<file path="src/rtl/y86_pkg.sv">
// Shared Y86-64 pipeline definitions.
//   - status codes carried with each instruction through the pipe
//   - icode values used by the hazard detector feeding pipe_control
//   - pipe_control FSM state type
package y86_pkg;

    localparam logic [3:0] STAT_AOK = 4'd1;
    localparam logic [3:0] STAT_HLT = 4'd2;
    localparam logic [3:0] STAT_ADR = 4'd3;
    localparam logic [3:0] STAT_INS = 4'd4;

    localparam logic [3:0] IMRMOVQ = 4'h5;
    localparam logic [3:0] IJXX    = 4'h7;
    localparam logic [3:0] IRET    = 4'h9;
    localparam logic [3:0] IPOPQ   = 4'hB;

    typedef enum logic [1:0] {
        ST_INIT,
        ST_RUN,
        ST_EXC,
        ST_HALT
    } pc_state_e;

endpackage

</file>
<file path="src/rtl/pipe_perf_cnt.sv">
// Saturating performance counter.
//   clk  : clock
//   clr  : synchronous clear (wins over inc)
//   inc  : count enable
//   cnt  : current value, sticks at all-ones
module pipe_perf_cnt #(
    parameter int CNT_W = 32
) (
    input  logic             clk,
    input  logic             clr,
    input  logic             inc,
    output logic [CNT_W-1:0] cnt
);

    always_ff @(posedge clk) begin
        if (clr)
            cnt <= '0;
        else if (inc && (cnt != {CNT_W{1'b1}}))
            cnt <= cnt + 1'b1;
    end

endmodule

</file>
<file path="src/rtl/pipe_control.sv">
// Y86-64 pipeline-register controller.
// Merges hazard requests, data-memory wait and M/W exception status into
// stall/bubble controls for F..W, sequences the post-reset flush, the
// exception drain and the halt, and keeps saturating perf counters.
//   clk, rst                  : clock, synchronous active-high reset
//   load_use_req, ret_req,
//   mispredict_req, dmem_busy : per-cycle hazard / wait requests
//   m_stat, W_stat            : status leaving M / held in W
//   *_stall, *_bubble         : pipeline register controls (combinational)
//   set_cc_en                 : CC write enable for E
//   halted, halt_stat         : frozen flag and the stat that froze it
//   cycle_cnt, stall_cnt,
//   bubble_cnt                : saturating perf counters
module pipe_control
    import y86_pkg::*;
#(
    parameter int INIT_BUBBLES = 4,
    parameter int CNT_W        = 32
) (
    input  logic             clk,
    input  logic             rst,
    input  logic             load_use_req,
    input  logic             ret_req,
    input  logic             mispredict_req,
    input  logic             dmem_busy,
    input  logic [3:0]       m_stat,
    input  logic [3:0]       W_stat,
    output logic             F_stall,
    output logic             D_stall,
    output logic             E_stall,
    output logic             M_stall,
    output logic             W_stall,
    output logic             D_bubble,
    output logic             E_bubble,
    output logic             M_bubble,
    output logic             W_bubble,
    output logic             set_cc_en,
    output logic             halted,
    output logic [3:0]       halt_stat,
    output logic [CNT_W-1:0] cycle_cnt,
    output logic [CNT_W-1:0] stall_cnt,
    output logic [CNT_W-1:0] bubble_cnt
);

    localparam int FW = (INIT_BUBBLES > 1) ? $clog2(INIT_BUBBLES) : 1;

    pc_state_e     state, state_nxt;
    logic [FW-1:0] flush_cnt, flush_nxt;
    logic          halt_go;

    // Any value other than AOK (including undefined codes) is a fault.
    wire m_bad = (m_stat != STAT_AOK);
    wire w_bad = (W_stat != STAT_AOK);

    always_comb begin
        F_stall   = 1'b0;
        D_stall   = 1'b0;
        E_stall   = 1'b0;
        M_stall   = 1'b0;
        W_stall   = 1'b0;
        D_bubble  = 1'b0;
        E_bubble  = 1'b0;
        M_bubble  = 1'b0;
        W_bubble  = 1'b0;
        set_cc_en = 1'b0;
        halted    = 1'b0;
        halt_go   = 1'b0;
        state_nxt = state;
        flush_nxt = flush_cnt;

        if (rst) begin
            F_stall  = 1'b1;
            D_bubble = 1'b1;
            E_bubble = 1'b1;
            M_bubble = 1'b1;
            W_bubble = 1'b1;
        end else begin
            unique case (state)
                ST_INIT: begin
                    F_stall  = 1'b1;
                    D_bubble = 1'b1;
                    E_bubble = 1'b1;
                    M_bubble = 1'b1;
                    W_bubble = 1'b1;
                    if (flush_cnt == '0)
                        state_nxt = ST_RUN;
                    else
                        flush_nxt = flush_cnt - 1'b1;
                end
                ST_RUN: begin
                    if (w_bad) begin
                        // Faulting instruction reached W: freeze it there.
                        halt_go   = 1'b1;
                        state_nxt = ST_HALT;
                        F_stall   = 1'b1;
                        D_stall   = 1'b1;
                        W_stall   = 1'b1;
                        E_bubble  = 1'b1;
                        M_bubble  = 1'b1;
                    end else if (m_bad) begin
                        // Keep younger instructions out of M so no store
                        // behind the fault commits; fetch keeps going.
                        state_nxt = ST_EXC;
                        M_bubble  = 1'b1;
                    end else if (dmem_busy) begin
                        F_stall  = 1'b1;
                        D_stall  = 1'b1;
                        E_stall  = 1'b1;
                        M_stall  = 1'b1;
                        W_bubble = 1'b1;
                    end else if (load_use_req) begin
                        F_stall  = 1'b1;
                        D_stall  = 1'b1;
                        E_bubble = 1'b1;
                    end else if (mispredict_req) begin
                        D_bubble = 1'b1;
                        E_bubble = 1'b1;
                    end else if (ret_req) begin
                        F_stall  = 1'b1;
                        D_bubble = 1'b1;
                    end else begin
                        set_cc_en = 1'b1;
                    end
                end
                ST_EXC: begin
                    if (w_bad) begin
                        halt_go   = 1'b1;
                        state_nxt = ST_HALT;
                        F_stall   = 1'b1;
                        D_stall   = 1'b1;
                        W_stall   = 1'b1;
                        E_bubble  = 1'b1;
                        M_bubble  = 1'b1;
                    end else if (dmem_busy) begin
                        // Fault still stuck in M: hold it rather than bubble it.
                        F_stall  = 1'b1;
                        D_stall  = 1'b1;
                        E_stall  = 1'b1;
                        M_stall  = 1'b1;
                        W_bubble = 1'b1;
                    end else begin
                        M_bubble = 1'b1;
                    end
                end
                ST_HALT: begin
                    halted   = 1'b1;
                    F_stall  = 1'b1;
                    D_stall  = 1'b1;
                    W_stall  = 1'b1;
                    E_bubble = 1'b1;
                    M_bubble = 1'b1;
                end
                default: state_nxt = ST_INIT;
            endcase
        end
    end

    always_ff @(posedge clk) begin
        if (rst) begin
            state     <= ST_INIT;
            flush_cnt <= FW'(INIT_BUBBLES - 1);
            halt_stat <= 4'd0;
        end else begin
            state     <= state_nxt;
            flush_cnt <= flush_nxt;
            if (halt_go)
                halt_stat <= W_stat;
        end
    end

    // Stall/bubble activity is only counted while real instructions flow.
    wire active     = !rst && ((state == ST_RUN) || (state == ST_EXC));
    wire any_bubble = D_bubble | E_bubble | M_bubble | W_bubble;

    pipe_perf_cnt #(.CNT_W(CNT_W)) u_cycle_cnt (
        .clk (clk),
        .clr (rst),
        .inc (state != ST_HALT),
        .cnt (cycle_cnt)
    );

    pipe_perf_cnt #(.CNT_W(CNT_W)) u_stall_cnt (
        .clk (clk),
        .clr (rst),
        .inc (active && F_stall),
        .cnt (stall_cnt)
    );

    pipe_perf_cnt #(.CNT_W(CNT_W)) u_bubble_cnt (
        .clk (clk),
        .clr (rst),
        .inc (active && any_bubble),
        .cnt (bubble_cnt)
    );

endmodule

</file>
<file path="config.mk">
export PLATFORM = asap7
export DESIGN_NAME = pipe_control
export DESIGN_NICKNAME = d
export VERILOG_FILES = /design/src/rtl/y86_pkg.sv /design/src/rtl/pipe_perf_cnt.sv /design/src/rtl/pipe_control.sv
export SDC_FILE = /design/constraint.sdc
export NUM_CORES = 1
export LEC_CHECK = 0
export BUFFER_PORTS_ARGS = -buffer_cell BUFx2_ASAP7_75t_R
export CAP_MARGIN = 20
export CORE_ASPECT_RATIO = 1.25
export CORE_MARGIN = 2.5
export CORE_UTILIZATION = 34
export CORNER = BC
export CTS_CLUSTER_SIZE = 8
export DETAILED_ROUTE_END_ITERATION = 10
export HOLD_SLACK_MARGIN = 12.0
export PLACE_DENSITY_LB_ADDON = 0.3
export SLEW_MARGIN = 20
export SYNTH_ARGS = -nofsm -noshare
export SYNTH_HDL_FRONTEND = slang
export SYNTH_HIERARCHICAL = 1
export SYNTH_MINIMUM_KEEP_SIZE = 0
export SYNTH_SLANG_ARGS = --single-unit
</file>
<file path="constraint.sdc">
# times in ps, capacitances in fF
create_clock -name clk -period 384 [get_ports clk]
set_clock_uncertainty 10 [all_clocks]
set_input_delay 38.4 -clock clk [delete_from_list [all_inputs] [get_ports clk]]
set_output_delay 38.4 -clock clk [all_outputs]
set_load 5 [all_outputs]
</file>
==> qor.log, run 1 <==
INFO  clocking       worst_skew_pair.late_latency=53ps
INFO  worst_hold_path start_point_of_the_worst_min_delay_path=rst
INFO  setup_path     crit_top_cell=OR5x1
INFO  synth          yosysWarnings=35
INFO  setup_path     reg2reg_from=state[0]$_SDFFE_PP0P_
INFO  placed_design  placement.cell_area=98.9um2
INFO  setup_path     rr_worst_depth=10
INFO  sta            layout_min_cycle_time=327ps
INFO  setup_path     crit_required=417ps
INFO  synth          synth_nets=745
INFO  final_layout   area.growth.synth_to_final=14.5%
INFO  synth          postSynthRegisterBits=104
INFO  route          m3_layer_wire_length_in_the_routed_design=1190um
INFO  synth          synthesized_area_per_cell=0.122um2
INFO  route          routed_via_density=7.19
INFO  grt            grt_max_degree=36
INFO  outcome        outcome=completed
INFO  synth          syn-cell-area=89.1um2
INFO  worst_hold_path path_type_of_the_worst_min_delay_path=in -> reg
INFO  setup_path     cp_cell_sequence=INVx5 > AND5x2 > OA211x2 > OR3x2 > OA31x2 > INVx1 > OR5x1 > OR5x1 > OAI21x1 > AND3x1
INFO  setup_path     ff2ff_setup_slack=57ps
INFO  clocking       cts_tree=done
INFO  clocking       cts.clk_slew.worst_paths=23ps
INFO  setup_path     critical-path-max-stage-delay=64ps
INFO  final_layout   post-route-cell-area=102um2
INFO  route          drt_pass_1_iters=3
INFO  route          routed_wirelength=2380um
INFO  sta            timing.slew.headroom=0.597
INFO  grt            grt_first_pass_wirelength=3570um
INFO  clocking       cts.repair_timing.setup_buffer_count=0
INFO  route          wirelength_m2=893um
INFO  setup_path     cp-end-kind=register
INFO  sta            grt_setup_unrepaired=no
INFO  grt            via_count_of_the_first_global_routing_pass=6669
INFO  synth          synthesis.instances=731
INFO  placed_design  finalWeightedCongestion=0.579
INFO  route          detailedRoute.firstIterationViolations=97
INFO  final_layout   drive_gt1_frac=0.298
INFO  clocking       htree_num_levels=3
INFO  floorplan      io_pins=125
INFO  worst_hold_path whs_endpoint=flush_cnt[0]$_SDFFE_PP1P_
INFO  setup_path     timing_worst_setup_path_type=reg -> reg
INFO  synth          dominantRegCellSynth=DFFHQNx1
INFO  route          wire_per_inst=2.42um
INFO  setup_path     critPathSlowestCell=DFFHQNx1
INFO  worst_hold_path min_path_cells=3
INFO  grt            grt_use_total=0.0616
INFO  sta            tightestPinTransition=129ps
INFO  final_layout   filler_cell_count=1320
INFO  setup_path     crit_path_max_fanout=9
INFO  placed_design  number_of_buffers_added_on_ports=124
INFO  placed_design  worst_case_setup_slack_after_placement=60.6ps
INFO  floorplan      die_area=450um2
INFO  clocking       clock_buffers_created_by_tritoncts=9
INFO  power          power_density=8690nW/um2
INFO  clocking       postCtsResizedCells=0
INFO  clocking       clock-sinks=104
INFO  power          static_leak=61.9nW
INFO  route          antenna_violating_nets_post_route=0
INFO  floorplan      core_rows=66
INFO  route          topRoutingLayerUsed=M5
INFO  sta            tns=0ps
INFO  floorplan      die_width=19.5um
INFO  sta            report.final.slew_viol_count=0
INFO  setup_path     arrival=359ps
INFO  placed_design  dp_hpwl=1860um
INFO  floorplan      core=257um2
INFO  clocking       clock_tree.buffer_depth=2
INFO  final_layout   layout.nets=860
INFO  route          post-route-drc-count=0
INFO  synth          post_synth_num_cell_types=37
INFO  power          ir_worst_vdd=2.43mV
INFO  synth          postSynth.asyncResetShare=0
INFO  setup_path     regToRegEndpoint=u_bubble_cnt/cnt[23]$_SDFFE_PP0P_
INFO  setup_path     worst_setup_path_start_kind=register
INFO  synth          proportion_of_synthesized_chip_area_in_sequential_cells=0.340
INFO  sta            hold_violations=0
INFO  grt            grt_remaining_overflow=0
INFO  floorplan      dieHeight=23.1um
INFO  route          detailroute.wirelength.m4=217um
INFO  sta            setup_viol=0
INFO  clocking       clk_root_buffer_cell=BUFx4
INFO  final_layout   antennaDiodeCount=0
INFO  floorplan      start_util=0.347
INFO  sta            fmax=3060MHz
INFO  sta            period_share=0.851
INFO  sta            worst_slack=57.3ps
INFO  route          detailroute.via_count=7063
INFO  flow_run       maxCapViolCount=0
[per-stage QoR]
step | instances | total power [mW] | hold slack, ps | util
floorplan | 731 | 0.587 | 26.2 | -
global placement | 957 | 0.608 | 27.5 | 0.385
detailed placement | 957 | 0.608 | 28.0 | 0.385
CTS | 983 | 0.892 | 13.3 | 0.397
global route | 983 | 0.910 | 14.3 | 0.397
finish | 983 | 0.887 | 15.5 | 0.397
[kinds of logic after synthesis]
logic type / count (synthesis) / share of synthesized area
and+or+nand+nor: 311 / 0.351
xor gates and xnor gates: 4 / 0.00736
AOI/OAI and AO/OA: 149 / 0.198
buffers and inverters: 163 / 0.104
DFF: 104 / 0.340
[worst max-delay path by stage]
stage	to	start	slack (ps)
2_1_floorplan	u_bubble_cnt/cnt[29]$_SDFFE_PP0P_	state[0]$_SDFFE_PP0P_	75
3_3_place_gp	u_bubble_cnt/cnt[23]$_SDFFE_PP0P_	state[0]$_SDFFE_PP0P_	66
3_5_place_dp	u_bubble_cnt/cnt[23]$_SDFFE_PP0P_	state[0]$_SDFFE_PP0P_	61
4_1_cts	u_bubble_cnt/cnt[23]$_SDFFE_PP0P_	state[0]$_SDFFE_PP0P_	61
5_1_grt	u_bubble_cnt/cnt[23]$_SDFFE_PP0P_	state[0]$_SDFFE_PP0P_	49
6_report	u_bubble_cnt/cnt[23]$_SDFFE_PP0P_	state[0]$_SDFFE_PP0P_	57
[sequential cells by signal, summed over array words and instances, names as in the netlist]
| signal | cells |
|---|---|
| u_stall_cnt/cnt | 32 |
| halt_stat | 4 |
| flush_cnt | 2 |
| u_cycle_cnt/cnt | 32 |
| u_bubble_cnt/cnt | 32 |
| state | 2 |
[cell usage in the layout (no fill, tap or decap), types with 5 or more instances in the layout]
cell type	Yosys	routed
AND2x2	17	17
AND3x1	52	52
AND4x1	6	6
AND5x1	5	5
AO21x1	55	55
AOI211x1	9	9
AOI21x1	19	19
AOI221x1	7	7
BUFx2	22	134
BUFx3	2	5
BUFx4	0	9
DFFHQNx1	104	104
INVx1	127	127
NAND2x1	24	24
NOR2x1	29	29
NOR3x1	19	19
OA211x2	21	21
OA21x2	15	15
OA31x2	6	6
OAI21x1	14	14
OR2x2	18	18
OR3x1	58	58
OR4x1	48	48
OR4x2	6	6
OR5x1	20	20
[repair_timing]
| item | CTS | global route |
|---|---|---|
| setup endpoints to repair | 0 | 0 |
| endpoints found under the hold margin | 9 | 0 |
| hold buffers | 10 | 0 |
[Yosys cell counts (all sizes together), types with 19 or more instances]
library cell | instances | area (um2)
NAND2 | 24 | 2.10
AO21 | 55 | 4.81
DFFHQN | 104 | 30.3
AND3 | 54 | 4.75
OR4 | 54 | 5.60
AOI21 | 19 | 2.22
OA211 | 21 | 2.45
INV | 128 | 5.66
BUF | 35 | 3.59
NOR2 | 29 | 2.54
OR3 | 59 | 5.18
NOR3 | 19 | 3.05
OR5 | 21 | 2.46
[where the power goes]
group          total, mW  switching, mW  leakage (nW)  internal (mW)
Sequential         0.442         0.0158          17.1          0.426
Combinational      0.151         0.0925          42.8         0.0587
Clock              0.294          0.157          1.99          0.136
[cell type report]
cell class                      instances  area [um2]  area share
Multi-Input combinational cell        464        49.6       0.485
Clock inverter                          4       0.671     0.00657
Tap cell                              132        3.85      0.0377
Timing Repair Buffer                  139        10.2       0.100
Clock buffer                           12        1.82      0.0179
Sequential cell                       104        30.3       0.297
Inverter                              128        5.66      0.0554
[metal layers]
| layer | up-vias | GRT usage |
|---|---|---|
| M4 | 76 | 0.0284 |
| M5 | 0 | 0.0185 |
| M7 | - | 0 |
| M3 | 369 | 0.131 |
| M1 | 2797 | - |
| M6 | 0 | 0 |
| M2 | 3821 | 0.120 |
[worst max-delay path: cells and delay by family, from the launching register on]
family / cells / cell delay (ps)
buffers and inverters: 2 / 36
flip-flops: 1 / 64
AND/OR/NAND/NOR: 5 / 150
AO/OA/AOI/OAI: 3 / 54
Power figures use the tool's default switching activity.
==> run 2: changes to the inputs <==
==> constraint.sdc (replaced) <==
# times in ps, capacitances in fF
create_clock -name clk -period 384 [get_ports clk]
set_clock_uncertainty 10 [all_clocks]
set_input_delay 57.6 -clock clk [delete_from_list [all_inputs] [get_ports clk]]
set_output_delay 57.6 -clock clk [all_outputs]
set_load 5 [all_outputs]
==> run 2 against run 1 <==
Against the previous run: critical path depth is the same; setup slack gained 3.1 ps; via count shrank 0.18%; critical endpoint unchanged.
==> qor.log, run 2 (same netlist as run 1, synthesis figures left out) <==
INFO  placed_design  dp_cells=960
INFO  route          post-route-drc-count=0
INFO  floorplan      dieHeight=23.1um
INFO  clocking       worst_skew_pair.late_latency=52ps
INFO  setup_path     timing_worst_setup_path_type=reg -> reg
INFO  route          drt_pass_1_iters=4
INFO  grt            grt_remaining_overflow=0
INFO  sta            grt_setup_unrepaired=no
INFO  grt            grt_first_pass_wirelength=3530um
INFO  route          routed_via_density=7.21
INFO  setup_path     worst_setup_path_start_kind=register
INFO  floorplan      start_util=0.347
INFO  floorplan      core=257um2
INFO  sta            worst_slack=60.4ps
INFO  placed_design  number_of_buffers_added_on_ports=124
INFO  grt            grt_use_total=0.0609
INFO  route          detailroute.wirelength.m4=236um
INFO  clocking       htree_num_levels=3
INFO  sta            tightestPinTransition=122ps
INFO  final_layout   post-route-cell-area=101um2
INFO  grt            grt_max_degree=24
INFO  clocking       clock_buffers_created_by_tritoncts=9
INFO  outcome        outcome=completed
INFO  route          wire_per_inst=2.42um
INFO  route          detailroute.via_count=7050
INFO  sta            tns=0ps
INFO  sta            layout_min_cycle_time=324ps
INFO  sta            hold_violations=0
INFO  clocking       cts.clk_slew.worst_paths=24ps
INFO  setup_path     critical-path-max-stage-delay=64ps
INFO  sta            fmax=3090MHz
INFO  grt            via_count_of_the_first_global_routing_pass=6503
INFO  setup_path     cp_cell_sequence=INVx5 > AND5x2 > OA211x2 > OR3x2 > OA31x2 > INVx1 > OR5x1 > OR5x1 > OAI21x1 > AND3x1
INFO  final_layout   layout.nets=855
INFO  clocking       cts.repair_timing.setup_buffer_count=0
INFO  final_layout   finish.cell_count_without_fillers=978
INFO  power          static_leak=61.4nW
INFO  final_layout   drive_gt1_frac=0.294
INFO  clocking       clock_tree.buffer_depth=2
INFO  route          routed_wirelength=2370um
INFO  worst_hold_path path_type_of_the_worst_min_delay_path=in -> reg
INFO  route          m3_layer_wire_length_in_the_routed_design=1170um
INFO  route          topRoutingLayerUsed=M5
INFO  sta            report.final.slew_viol_count=0
INFO  sta            hold_slack=17.6ps
INFO  power          power_density=8410nW/um2
INFO  route          wirelength_m2=872um
INFO  clocking       clock-sinks=104
INFO  route          antenna_violating_nets_post_route=0
INFO  placed_design  worst_case_setup_slack_after_placement=43.1ps
INFO  placed_design  finalWeightedCongestion=0.583
INFO  clocking       cts_tree=done
INFO  setup_path     cp-end-kind=register
INFO  final_layout   area.growth.synth_to_final=13.5%
INFO  final_layout   top_library_cells_by_usage_in_the_layout_fill_and_taps_aside=INVx1 (127), BUFx2 (126), DFFHQNx1 (104), OR3x1 (58), AO21x1 (55)
INFO  placed_design  placement.cell_area=99.1um2
INFO  floorplan      die_width=19.5um
INFO  setup_path     crit_path_max_fanout=9
INFO  floorplan      die_area=450um2
INFO  floorplan      core_rows=66
INFO  setup_path     crit_required=418ps
INFO  final_layout   final_core_utilization=0.394
INFO  power          total_power=0.851mW
INFO  floorplan      io_pins=125
INFO  placed_design  dp_hpwl=1870um
INFO  route          detailedRoute.firstIterationViolations=89
INFO  sta            setup_viol=0
INFO  sta            timing.slew.headroom=0.618
INFO  setup_path     arrival=358ps
INFO  sta            period_share=0.843
INFO  clocking       clk_root_buffer_cell=BUFx4
INFO  power          ir_worst_vdd=2.73mV
INFO  final_layout   reg.largest.list=u_bubble_cnt/cnt (32), u_cycle_cnt/cnt (32), u_stall_cnt/cnt (32)
INFO  flow_run       maxCapViolCount=0
INFO  final_layout   final_common_cell=INVx1
INFO  final_layout   antennaDiodeCount=0
INFO  setup_path     critPathSlowestCell=DFFHQNx1
INFO  setup_path     crit_top_cell=OR5x1
==> run 2: cell type report <==
type	instances	area, um2
Fill cell	1331	156
Inverter	128	5.66
Clock buffer	12	1.50
Sequential cell	104	30.3
Multi-Input combinational cell	464	49.6
Timing Repair Buffer	134	9.89
Clock inverter	4	0.408
Tap cell	132	3.85
==> run 2: path summary, 6_finish.rpt <==
path / startpoint / to / slack [ps] / depth (start not counted)
worst max-delay path: state[0]$_SDFFE_PP0P_ / u_bubble_cnt/cnt[23]$_SDFFE_PP0P_ / 60 / 10
worst min-delay path: W_stat[2] / halt_stat[2]$_SDFFE_PP0P_ / 18 / 2
worst max register to register: state[0]$_SDFFE_PP0P_ / u_bubble_cnt/cnt[23]$_SDFFE_PP0P_ / 60 / 10
worst min register to register: flush_cnt[1]$_SDFFE_PP1P_ / flush_cnt[1]$_SDFFE_PP1P_ / 29 / 1
==> run 2: repair_timing <==
item / CTS / global route
resized for setup: 0 / 0
hold buffers: 0 / 2
endpoints found under the hold margin: 0 / 2
==> run 2: power breakdown <==
group          switching [mW]  internal, mW
logic                  0.0920        0.0598
clock network           0.151         0.107
registers              0.0157         0.426
total                   0.259         0.592
==> run 2: worst max-delay path: cells and delay by family, from the launching register on <==
family	cells	cell delay, ps
simple gates	5	149
flops	1	64
compound gates	3	54
buf+inv	2	36
==> run 2: layer usage <==
layer | up-vias | global-route usage
M6 | 0 | 0
M1 | 2786 | -
M7 | - | 0
M3 | 400 | 0.126
M5 | 0 | 0.0183
M2 | 3790 | 0.122
M4 | 74 | 0.0297
==> run 3: changes to the inputs <==
--- a/config.mk
+++ b/config.mk
@@ -5,6 +5,7 @@
 export SDC_FILE = /design/constraint.sdc
 export NUM_CORES = 1
 export LEC_CHECK = 0
+export ABC_AREA = 1
 export BUFFER_PORTS_ARGS = -buffer_cell BUFx2_ASAP7_75t_R
 export CAP_MARGIN = 20
 export CORE_ASPECT_RATIO = 1.25
==> constraint.sdc (replaced) <==
# times in ps, capacitances in fF
create_clock -name clk -period 280 [get_ports clk]
set_clock_uncertainty 10 [all_clocks]
set_input_delay 42 -clock clk [delete_from_list [all_inputs] [get_ports clk]]
set_output_delay 42 -clock clk [all_outputs]
set_load 5 [all_outputs]
==> run 3 against run 2 <==
Against the previous run: die area rose by 29%; clock power rose by 39%; critical path depth fell by 3; combinational power rose by 100%; via count rose by 25%; wire length rose by 27%; sequential cell count did not move; largest power group unchanged.
==> qor.log, run 3 <==
INFO  route          detailedRoute.firstIterationViolations=69
INFO  sta            timing.slew.headroom=0.690
INFO  setup_path     worst_setup_path_start_kind=register
INFO  final_layout   reg.largest.list=u_bubble_cnt/cnt (32), u_cycle_cnt/cnt (32), u_stall_cnt/cnt (32)
INFO  grt            grt_use_total=0.0633
INFO  route          antenna_violating_nets_post_route=0
INFO  floorplan      start_util=0.346
INFO  synth          postSynth.asyncResetShare=0
INFO  clocking       htree_num_levels=3
INFO  sta            tns=0ps
INFO  route          drt_pass_1_iters=3
INFO  power          power_density=9140nW/um2
INFO  sta            layout_min_cycle_time=268ps
INFO  placed_design  dp_hpwl=2480um
INFO  setup_path     number_of_cells_on_the_critical_path=7
INFO  synth          synth_nets=1116
INFO  synth          synthesized_area_per_cell=0.113um2
INFO  setup_path     ff2ff_setup_slack=15ps
INFO  synth          syn-cell-area=124um2
INFO  placed_design  number_of_buffers_added_on_ports=124
INFO  clocking       cts_tree=done
INFO  synth          synth_top_area_cell=DFFHQNx1
INFO  synth          dominantRegCellSynth=DFFHQNx1
INFO  synth          yosys-top-cells-area=DFFHQNx1 (24%), NOR2x1 (16%), NAND2x1 (15%)
INFO  setup_path     crit_path_max_fanout=5
INFO  sta            setup_viol=0
INFO  sta            period_share=0.956
INFO  setup_path     cp_cell_sequence=INVx8 > NOR2x2 > NAND3x2 > INVx3 > AOI21x1 > NOR2x1 > BUFx2
INFO  floorplan      die_width=22.1um
INFO  floorplan      core_rows=78
INFO  clocking       clock_tree.buffer_depth=2
INFO  route          routed_wirelength=3010um
INFO  final_layout   area.growth.synth_to_final=13.2%
INFO  setup_path     critPathSlowestCell=DFFHQNx2
INFO  sta            hold_violations=0
INFO  floorplan      io_pins=125
INFO  final_layout   antennaDiodeCount=0
INFO  final_layout   filler_cell_count=1915
INFO  route          detailroute.via_count=8801
INFO  grt            via_count_of_the_first_global_routing_pass=8606
INFO  setup_path     crit_required=228ps
INFO  sta            tightestPinTransition=99.3ps
INFO  setup_path     timing.critical_path.buf_inv=3
INFO  setup_path     setup.worst_path.end=D_stall
INFO  route          post-route-drc-count=0
INFO  worst_hold_path path_type_of_the_worst_min_delay_path=in -> reg
INFO  synth          dominant_cell_by_count_in_the_synthesized_netlist=NOR2x1
INFO  setup_path     reg2reg_from=state[1]$_SDFFE_PP0P_
INFO  sta            grt_setup_unrepaired=no
INFO  grt            grt_max_degree=54
INFO  synth          synthesis.instances=1102
INFO  clocking       clock_buffers_created_by_tritoncts=9
INFO  outcome        outcome=completed
INFO  synth          yosysWarnings=35
INFO  route          routed_via_density=6.24
INFO  setup_path     rr_worst_depth=12
INFO  setup_path     cp-end-kind=output pin
INFO  grt            grt_first_pass_wirelength=4640um
INFO  placed_design  finalWeightedCongestion=0.546
INFO  grt            grt_remaining_overflow=0
INFO  final_layout   layout.nets=1264
INFO  clocking       worst_skew_pair.late_latency=55ps
INFO  synth          postSynthRegisterBits=104
INFO  floorplan      dieHeight=26.4um
INFO  final_layout   top_library_cells_by_usage_in_the_layout_fill_and_taps_aside=NOR2x1 (220), NAND2x1 (219), INVx1 (155), BUFx2 (133), DFFHQNx1 (103)
INFO  sta            fmax=3740MHz
INFO  final_layout   final_common_cell=NOR2x1
INFO  power          total_power=1.28mW
INFO  synth          synth_top_cell_area_share=0.244
INFO  power          static_leak=79.4nW
INFO  setup_path     critical_path_startpoint=state[1]$_SDFFE_PP0P_
INFO  clocking       cts.clk_slew.worst_paths=23ps
INFO  power          ir_worst_vdd=2.58mV
INFO  flow_run       maxCapViolCount=0
INFO  route          wire_per_inst=2.13um
INFO  floorplan      die_area=582um2
INFO  setup_path     critical-path-max-stage-delay=61ps
INFO  sta            report.final.slew_viol_count=0
INFO  synth          proportion_of_synthesized_chip_area_in_sequential_cells=0.244
INFO  clocking       clk_root_buffer_cell=BUFx4
INFO  final_layout   drive_gt1_frac=0.248
INFO  clocking       clock-sinks=104
INFO  worst_hold_path start_point_of_the_worst_min_delay_path=m_stat[2]
INFO  setup_path     timing_worst_setup_path_type=reg -> out
INFO  synth          most_frequent_cells_after_synthesis=NOR2x1 (220), NAND2x1 (219), INVx1 (155)
INFO  setup_path     cp_top_family=flip-flops
INFO  setup_path     arrival=216ps
INFO  floorplan      core=358um2
INFO  setup_path     regToRegEndpoint=u_bubble_cnt/cnt[27]$_SDFFE_PP0P_
INFO  synth          post_synth_num_cell_types=32
[run 3: cell count changes in the layout (fill, tap and decap cells not counted), moves of 48 or more]
cell,delta
OAI21x1,+62
OR4x1,-48
AOI21x1,+80
NOR2x1,+191
OR3x1,-58
NAND2x1,+195
[run 3: routing by layer]
layer | share of wire | up-vias | track usage | routed length [um]
M2 | 0.39 | 4723 | 0.130 | 1160
M6 | 0 | 0 | 0 | 0
M1 | - | 3696 | - | -
M4 | 0.089 | 75 | 0.0296 | 267
M7 | 0 | - | 0 | 0
M3 | 0.50 | 307 | 0.131 | 1500
M5 | 0.027 | 0 | 0.0165 | 81
[run 3: cell families (layout without fill, tap and decap cells)]
family | count (synthesis) | in the layout | share of synthesized area
simple gates | 582 | 582 | 0.462
compound gates | 218 | 218 | 0.200
buf+inv | 193 | 346 | 0.0876
flops | 104 | 104 | 0.244
xor+xnor | 5 | 5 | 0.00646
[run 3: worst min-delay path by stage]
| stage | to | cells after the start |
|---|---|---|
| floorplan | u_bubble_cnt/cnt[2]$_SDFFE_PP0P_ | 1 |
| global placement | u_bubble_cnt/cnt[2]$_SDFFE_PP0P_ | 1 |
| detailed placement | u_bubble_cnt/cnt[2]$_SDFFE_PP0P_ | 1 |
| CTS | halt_stat[0]$_SDFFE_PP0P_ | 5 |
| global route | state[1]$_SDFFE_PP0P_ | 5 |
| finish | state[1]$_SDFFE_PP0P_ | 5 |
[run 3: worst register-to-register path, stage delays in order, from the launching register on]
cell and delay, ps:
DFFHQNx2 61, INVx8 12, NOR2x2 13, NAND3x2 20
INVx3 10, OAI21x1 15, NOR2x2 9, AOI21x1 15
INVx1 15, AOI21x1 22, BUFx3 28, OAI21x1 13
AOI21x1 10
[run 3: repair_timing]
item                                    CTS  global route
hold buffers                              8             1
setup buffers                             0             5
endpoints found under the hold margin     5             1
endpoints found under the setup margin    0             4
gates resized for setup                   0             2
[run 3: layout make-up]
class / count / area [um2] / area share
Multi-Input combinational cell: 805 / 82.9 / 0.590
Sequential cell: 104 / 30.3 / 0.216
Timing Repair Buffer: 167 / 13.0 / 0.0928
Inverter: 163 / 7.39 / 0.0526
Tap cell: 156 / 4.55 / 0.0324
Clock buffer: 12 / 1.46 / 0.0104
Clock inverter: 4 / 0.816 / 0.00581
[run 3: stage by stage]
step | utilization | std cells | setup slack, ps | instance area, um2 | hold slack (ps)
final | 0.392 | 1411 | 12.4 | 140 | 15.9
after global routing | 0.392 | 1411 | 0.660 | 140 | 13.2
after CTS | 0.391 | 1405 | 3.21 | 140 | 12.7
after detailed placement | 0.383 | 1381 | 9.30 | 137 | 30.0
after global placement | 0.383 | 1381 | 12.7 | 137 | 29.8
after floorplan | - | 1102 | 3.24 | 124 | 28.9
[run 3: report_power, final]
part           internal, mW  total, mW  switching, mW
Sequential            0.588      0.616         0.0286
Combinational         0.109      0.310          0.200
Clock                 0.142      0.358          0.216
Total                 0.839       1.28          0.445
